===== src/rtl/latentred_ingress_pkg.sv =====
// rtl/latentred_ingress_pkg.sv - URAM word and frame descriptor types shared by ingress write and read sides
package latentred_ingress_pkg;

  localparam int NUM_PORTS_MAX    = 32;
  localparam int URAM_WORD_ADDR_W = 12;
  localparam int FRAME_LEN_W      = 11;
  localparam int PORT_W           = 5;

  typedef struct packed {
    logic [3:0]  rsvd;
    logic [3:0]  bytecount;
    logic [63:0] data;
  } uram_word_t;

  typedef struct packed {
    logic [URAM_WORD_ADDR_W-1:0] addr;
    logic [FRAME_LEN_W-1:0]      len;
  } ingress_desc_t;

  typedef enum logic [1:0] {
    ST_IDLE,
    ST_ISSUE,
    ST_RETIRE
  } rd_state_e;

  // Byte count 1..8 to LSB-first keep mask.
  function automatic logic [7:0] bytecount_to_keep(input logic [3:0] cnt);
    logic [8:0] ones;
    ones = (9'd1 << cnt) - 9'd1;
    return ones[7:0];
  endfunction

endpackage


===== src/rtl/ingress_rr_arbiter.sv =====
// rtl/ingress_rr_arbiter.sv - combinational round-robin grant: first request at or after the pointer
module ingress_rr_arbiter #(
  parameter int NUM_PORTS = 24
) (
  input  logic [NUM_PORTS-1:0] req_i,
  input  logic [4:0]           ptr_i,
  output logic [NUM_PORTS-1:0] grant_o,
  output logic [4:0]           grant_idx_o,
  output logic                 grant_valid_o
);

  int         idx;
  logic [4:0] cand;

  always_comb begin
    grant_o       = '0;
    grant_idx_o   = '0;
    grant_valid_o = 1'b0;
    idx           = 0;
    cand          = '0;
    for (int i = 0; i < NUM_PORTS; i++) begin
      idx = int'(ptr_i) + i;
      if (idx >= NUM_PORTS) idx = idx - NUM_PORTS;
      cand = 5'(idx);
      if (!grant_valid_o && req_i[cand]) begin
        grant_valid_o = 1'b1;
        grant_idx_o   = cand;
        grant_o[cand] = 1'b1;
      end
    end
  end

endmodule


===== src/rtl/ingress_bank_reader.sv =====
// rtl/ingress_bank_reader.sv - drains queued frames from the cascaded URAM read chain to a 64-bit stream
// Defining INGRESS_READER_STATS_EN adds stat_frames/stat_stall saturating counters.
module ingress_bank_reader #(
  parameter int NUM_PORTS    = 24,
  parameter int READ_LATENCY = 8,
  parameter int SKID_DEPTH   = 16
) (
  input  logic                    clk_fabric,
  input  logic                    rst_fabric,
  input  logic [NUM_PORTS-1:0]    desc_valid,
  output logic [NUM_PORTS-1:0]    desc_ready,
  input  logic [NUM_PORTS*12-1:0] desc_addr,
  input  logic [NUM_PORTS*11-1:0] desc_len,
  output logic                    rd_en,
  output logic [16:0]             rd_addr,
  input  logic [71:0]             rd_data,
  input  logic                    rd_valid,
  output logic                    free_valid,
  output logic [4:0]              free_port,
  output logic [10:0]             free_words,
  output logic                    m_tvalid,
  input  logic                    m_tready,
  output logic [63:0]             m_tdata,
  output logic [7:0]              m_tkeep,
  output logic                    m_tlast,
  output logic [4:0]              m_tid
`ifdef INGRESS_READER_STATS_EN
  ,
  output logic [NUM_PORTS*32-1:0] stat_frames,
  output logic [31:0]             stat_stall
`endif
);

  import latentred_ingress_pkg::*;

  localparam int CRED_W = $clog2(SKID_DEPTH + 1);
  localparam int PTR_W  = $clog2(SKID_DEPTH);

  rd_state_e         state_q, state_d;
  logic [4:0]        rr_q, rr_d;
  logic [4:0]        port_q, port_d;
  ingress_desc_t     cur_q, cur_d;
  logic [10:0]       rem_q, rem_d;
  logic [CRED_W-1:0] credits_q, credits_d;
  logic              issue_last;

  logic [NUM_PORTS-1:0] grant;
  logic [4:0]           grant_idx;
  logic                 grant_valid;

  ingress_rr_arbiter #(.NUM_PORTS(NUM_PORTS)) u_arb (
    .req_i         (desc_valid),
    .ptr_i         (rr_q),
    .grant_o       (grant),
    .grant_idx_o   (grant_idx),
    .grant_valid_o (grant_valid)
  );

  always_comb begin
    state_d    = state_q;
    rr_d       = rr_q;
    port_d     = port_q;
    cur_d      = cur_q;
    rem_d      = rem_q;
    desc_ready = '0;
    rd_en      = 1'b0;
    free_valid = 1'b0;
    issue_last = 1'b0;
    case (state_q)
      ST_IDLE: begin
        if (grant_valid && !rst_fabric) begin
          desc_ready = grant;
          port_d     = grant_idx;
          cur_d.addr = desc_addr[grant_idx*12 +: 12];
          cur_d.len  = desc_len[grant_idx*11 +: 11];
          rem_d      = desc_len[grant_idx*11 +: 11];
          state_d    = ST_ISSUE;
        end
      end
      ST_ISSUE: begin
        // Credits are the only stall: each outstanding read owns a skid slot.
        if (credits_q != '0) begin
          rd_en      = 1'b1;
          cur_d.addr = cur_q.addr + 12'd1;
          rem_d      = rem_q - 11'd1;
          if (rem_q <= 11'd1) begin
            issue_last = 1'b1;
            state_d    = ST_RETIRE;
          end
        end
      end
      ST_RETIRE: begin
        free_valid = 1'b1;
        rr_d       = (port_q == 5'(NUM_PORTS - 1)) ? 5'd0 : port_q + 5'd1;
        state_d    = ST_IDLE;
      end
      default: state_d = ST_IDLE;
    endcase
  end

  assign rd_addr    = {port_q, cur_q.addr};
  assign free_port  = free_valid ? port_q : 5'd0;
  assign free_words = free_valid ? cur_q.len : 11'd0;

  logic pop, push;
  assign pop       = m_tvalid && m_tready;
  assign credits_d = credits_q + CRED_W'(pop) - CRED_W'(rd_en);

  always_ff @(posedge clk_fabric) begin
    if (rst_fabric) begin
      state_q   <= ST_IDLE;
      rr_q      <= '0;
      port_q    <= '0;
      cur_q     <= '0;
      rem_q     <= '0;
      credits_q <= CRED_W'(SKID_DEPTH);
    end else begin
      state_q   <= state_d;
      rr_q      <= rr_d;
      port_q    <= port_d;
      cur_q     <= cur_d;
      rem_q     <= rem_d;
      credits_q <= credits_d;
    end
  end

  // Sideband travels with each read so returning words pick up {last, port}.
  logic [READ_LATENCY-1:0]      sb_v_q;
  logic [READ_LATENCY-1:0][5:0] sb_info_q;
  uram_word_t                   rd_word;
  logic [3:0]                   unused_rsvd;

  assign rd_word     = rd_data;
  assign unused_rsvd = rd_word.rsvd;
  assign push        = rd_valid && sb_v_q[READ_LATENCY-1];

  logic [77:0]       skid_mem_q [SKID_DEPTH];
  logic [PTR_W-1:0]  wr_ptr_q, rd_ptr_q;
  logic [CRED_W-1:0] count_q;

  function automatic logic [PTR_W-1:0] ptr_inc(input logic [PTR_W-1:0] p);
    return (p == PTR_W'(SKID_DEPTH - 1)) ? '0 : p + PTR_W'(1);
  endfunction

  always_ff @(posedge clk_fabric) begin
    if (rst_fabric) begin
      sb_v_q   <= '0;
      wr_ptr_q <= '0;
      rd_ptr_q <= '0;
      count_q  <= '0;
    end else begin
      sb_v_q <= {sb_v_q[READ_LATENCY-2:0], rd_en};
      if (push) wr_ptr_q <= ptr_inc(wr_ptr_q);
      if (pop)  rd_ptr_q <= ptr_inc(rd_ptr_q);
      count_q <= count_q + CRED_W'(push) - CRED_W'(pop);
    end
  end

  always_ff @(posedge clk_fabric) begin
    sb_info_q <= {sb_info_q[READ_LATENCY-2:0], {issue_last, port_q}};
    if (push) begin
      skid_mem_q[wr_ptr_q] <= {sb_info_q[READ_LATENCY-1],
                               bytecount_to_keep(rd_word.bytecount), rd_word.data};
    end
  end

  assign m_tvalid = (count_q != '0);
  assign {m_tlast, m_tid, m_tkeep, m_tdata} = m_tvalid ? skid_mem_q[rd_ptr_q] : 78'd0;

`ifdef INGRESS_READER_STATS_EN
  logic [31:0] frames_q [NUM_PORTS];
  logic [31:0] stall_q;

  always_ff @(posedge clk_fabric) begin
    if (rst_fabric) begin
      for (int p = 0; p < NUM_PORTS; p++) frames_q[p] <= '0;
      stall_q <= '0;
    end else begin
      if (pop && m_tlast && frames_q[m_tid] != '1) frames_q[m_tid] <= frames_q[m_tid] + 32'd1;
      if (state_q == ST_ISSUE && credits_q == '0 && stall_q != '1) stall_q <= stall_q + 32'd1;
    end
  end

  for (genvar g = 0; g < NUM_PORTS; g++) begin : g_stat
    assign stat_frames[g*32 +: 32] = frames_q[g];
  end
  assign stat_stall = stall_q;
`else
  // Statistics counters not built.
`endif

endmodule


===== config.mk =====
export PLATFORM = ihp-sg13g2
export DESIGN_NAME = ingress_bank_reader
export DESIGN_NICKNAME = d
export VERILOG_FILES = /design/src/rtl/latentred_ingress_pkg.sv /design/src/rtl/ingress_rr_arbiter.sv /design/src/rtl/ingress_bank_reader.sv
export SDC_FILE = /design/constraint.sdc
export NUM_CORES = 2
export LEC_CHECK = 0
export BUFFER_PORTS_ARGS = -buffer_cell sg13g2_buf_4
export CORE_ASPECT_RATIO = 0.5
export CORE_MARGIN = 20
export CORE_UTILIZATION = 40
export DETAILED_ROUTE_END_ITERATION = 6
export GPL_TIMING_DRIVEN = 1
export PLACE_DENSITY_LB_ADDON = 0.08
export SETUP_SLACK_MARGIN = 0.2
export SYNTH_ARGS = -nofsm -noshare
export SYNTH_HDL_FRONTEND = slang
export SYNTH_SLANG_ARGS = --single-unit

===== constraint.sdc =====
create_clock -name clk_fabric -period 6.85 [get_ports clk_fabric]
set_clock_uncertainty 0.2 [all_clocks]
set_input_delay 0 -clock clk_fabric [delete_from_list [all_inputs] [get_ports clk_fabric]]
set_output_delay 0 -clock clk_fabric [all_outputs]
set_load 0.02 [all_outputs]

==> metrics <==
initial drt markers 3101; pins over their fanout limit 1; vias in the first global route 60000; Slew headroom 57.5%; Antenna diodes 0; ANT nets after route 0; pwr dens 127 mW/mm²; f_max 161 MHz; Fin Setup TNS 0 ps; RePlAce Congestion 0.674; failing checks max-fanout violations; Yosys cell types 43; hold slack 6.04 ps; antenna violations before repair 3; Top Usage Layer GRT Metal2; num ports 790; CTS clk-pin slew, worst paths 30 ps; CTS max path bufs 4; DRC Markers 0; synthesized area per cell 22.4 µm²; Root Driver buf_16; Slew @ Worst Pin 1070 ps; Vias/cell 6.27; Arr. time, crit path 6330 ps; Seq cells post-synth 1372; post-synthesis compound-gate area fraction 5.81%; global route total overflow 0; Clock Sink Count 1372; htree depth 5; Yosys warning count 1; area of the mapped netlist 0.139 mm²; Die Width 873 µm; WL final 354000 µm; most common cell in the netlist mux2_1; chip height 457 µm; post-DR wirelength/cell 39.7 µm; global-route wire length before repair 504000 µm; Post-DP Area 0.159 mm²; CP Max Fanout 8; area leader, netlist dfrbpq_1; Slew Limit Fails 0; Total Routing Usage GR 11.0%; Metal2 usage 25.0%; FP Rows 109; WS Path Type reg -> reg; max-cap viol count 0; CP peak stage delay 400 ps; post-layout minimum cycle time 6220 ps; CP required 6970 ps; XOR/XNOR Fraction of Synth Area 0.303%; Starting Density 40.5%; CTS tree done; Vias 55800; final setup fails 0; mux cell area share after synthesis 32.0%; status finished with violations; RSZ-0062 raised after global routing no; Pre-Repair DR Iteration Count 5; final hold vios 0; Top FF cell, synth dfrbpq_1; crit path max-delay cell type dlygate4sd3_1; fin nets 9538; simple-gate share of the synthesized area 7.45%; LEAKAGE 11.7 µW; Max IR drop VDD 4.90 mV; die area 0.399 mm²; CP endpoint kind flip-flop; main combinational cell family by area after synthesis multiplexers; largest cells by area after synthesis dfrbpq_1 48%, mux2_1 19%, mux4_1 13%; crit path launch type flip-flop; pin count of the biggest net entering global routing 17; Area Overhead vs Synth 25.5%; sequential cell area fraction in the yosys report 48.4%; Pwr Total 22200 µW; CTS Buf Count 221; Clock Latency Late Sink 430 ps; final instance area 0.174 mm²; most frequent cells after synthesis 1436 x mux2_1, 1372 x dfrbpq_1, 701 x buf_1; DP HPWL 277000 µm; Hold Path Class reg -> reg; Port Buffers 785; critical path's most frequent cell buf_1; Metal4 usage 0.337%; Mapped Cells 6191; fin crit share 90.8%; share of layout cells above drive strength 1 11.9%; tap cell count 0; grt Metal3 use 19.2%; share of the synthesized area in the top cell type 48.4%; core footprint 0.343 mm²
==> cells in the final DEF (no fill, tap or decap), types with 61 or more instances in the layout <==
| master | instances |
|---|---|
| o21ai_1 | 172 |
| nor3_1 | 64 |
| buf_4 | 786 |
| a22oi_1 | 230 |
| mux4_1 | 480 |
| inv_1 | 61 |
| dfrbpq_1 | 1372 |
| a221oi_1 | 93 |
| nor2_1 | 288 |
| buf_1 | 867 |
| buf_16 | 233 |
| nor2b_1 | 116 |
| a21oi_1 | 226 |
| dlygate4sd3_1 | 313 |
| and2_1 | 85 |
| mux2_1 | 1436 |
| tiehi | 1372 |
| nand3_1 | 121 |
| nand2_1 | 185 |
==> routing by layer <==
| layer | part of all wire [%] | wire, µm |
|---|---|---|
| Metal4 | 3.2 | 11200 |
| Metal3 | 48 | 168000 |
| Metal5 | 0.079 | 279 |
| Metal2 | 49 | 174000 |
==> repair_timing <==
item	4_1_cts	5_1_grt
hold buffers	313	0
endpoints found under the hold margin	1259	0
setup endpoints to repair	0	18
setup buffers	0	8
resized for setup	0	3
==> cell type report <==
type / count / area, µm²
Sequential cell: 1372 / 67200
Inverter: 62 / 352
Clock buffer: 234 / 10600
Fill cell: 18600 / 169000
Multi-Input combinational cell: 3874 / 63200
Clock inverter: 1 / 5.44
Timing Repair Buffer: 1983 / 23000
Tie cell: 1372 / 9960
==> path summary, 6_finish.rpt <==
| kind | end | cells past startpoint | slack [ps] | from |
|---|---|---|---|---|
| setup / recovery | rd_addr[8] | 28 | 630 | rr_q[0] |
| hold / removal | sb_info_q[43] | 0 | 6 | sb_info_q[37] |
| setup reg to reg | rd_addr[8] | 28 | 630 | rr_q[0] |
| hold reg to reg | sb_info_q[43] | 0 | 6 | sb_info_q[37] |
==> metrics by stage <==
| stage | cells | utilization [%] | setup slack [ps] |
|---|---|---|---|
| after floorplan | 7562 | - | 3490 |
| after global placement | 8342 | 46.2 | 1370 |
| after detailed placement | 8342 | 46.2 | 1290 |
| after CTS | 8890 | 50.8 | 249 |
| after global routing | 8898 | 50.8 | 207 |
| final | 8898 | 50.8 | 631 |
==> critical path, delay by kind of cell, from the launching register on <==
family / cells / cell delay [ps]
compound gates: 5 / 760
buf+inv: 13 / 3510
flops: 1 / 290
simple gates: 10 / 1330
==> sequential cells by signal (all words and copies together), names as in the netlist, named ones only <==
register,flops
state_q,2
rd_addr,12
rd_ptr_q,4
port_q,5
wr_ptr_q,4
sb_v_q,8
credits_q,5
rem_q,11
sb_info_q,48
count_q,5
cur_q,11
rr_q,5
skid_mem_q,1248
==> logic make-up (layout without fill, tap and decap cells) <==
group                     count (synthesis)  in the layout
other                                     1           1372
and+or+nand+nor                        1158           1158
muxes                                  1918           1918
AOI/OAI and AO/OA                       769            769
xor gates and xnor gates                 29             29
DFF                                    1372           1372
buffers and inverters                   944           2280
==> report_power, final <==
part           switching (µW)  internal (µW)
sequential               92.3          11100
combinational            1630           1860
clock                    2520           4960
total                    4250          17900
Power figures use the tool's default switching activity.
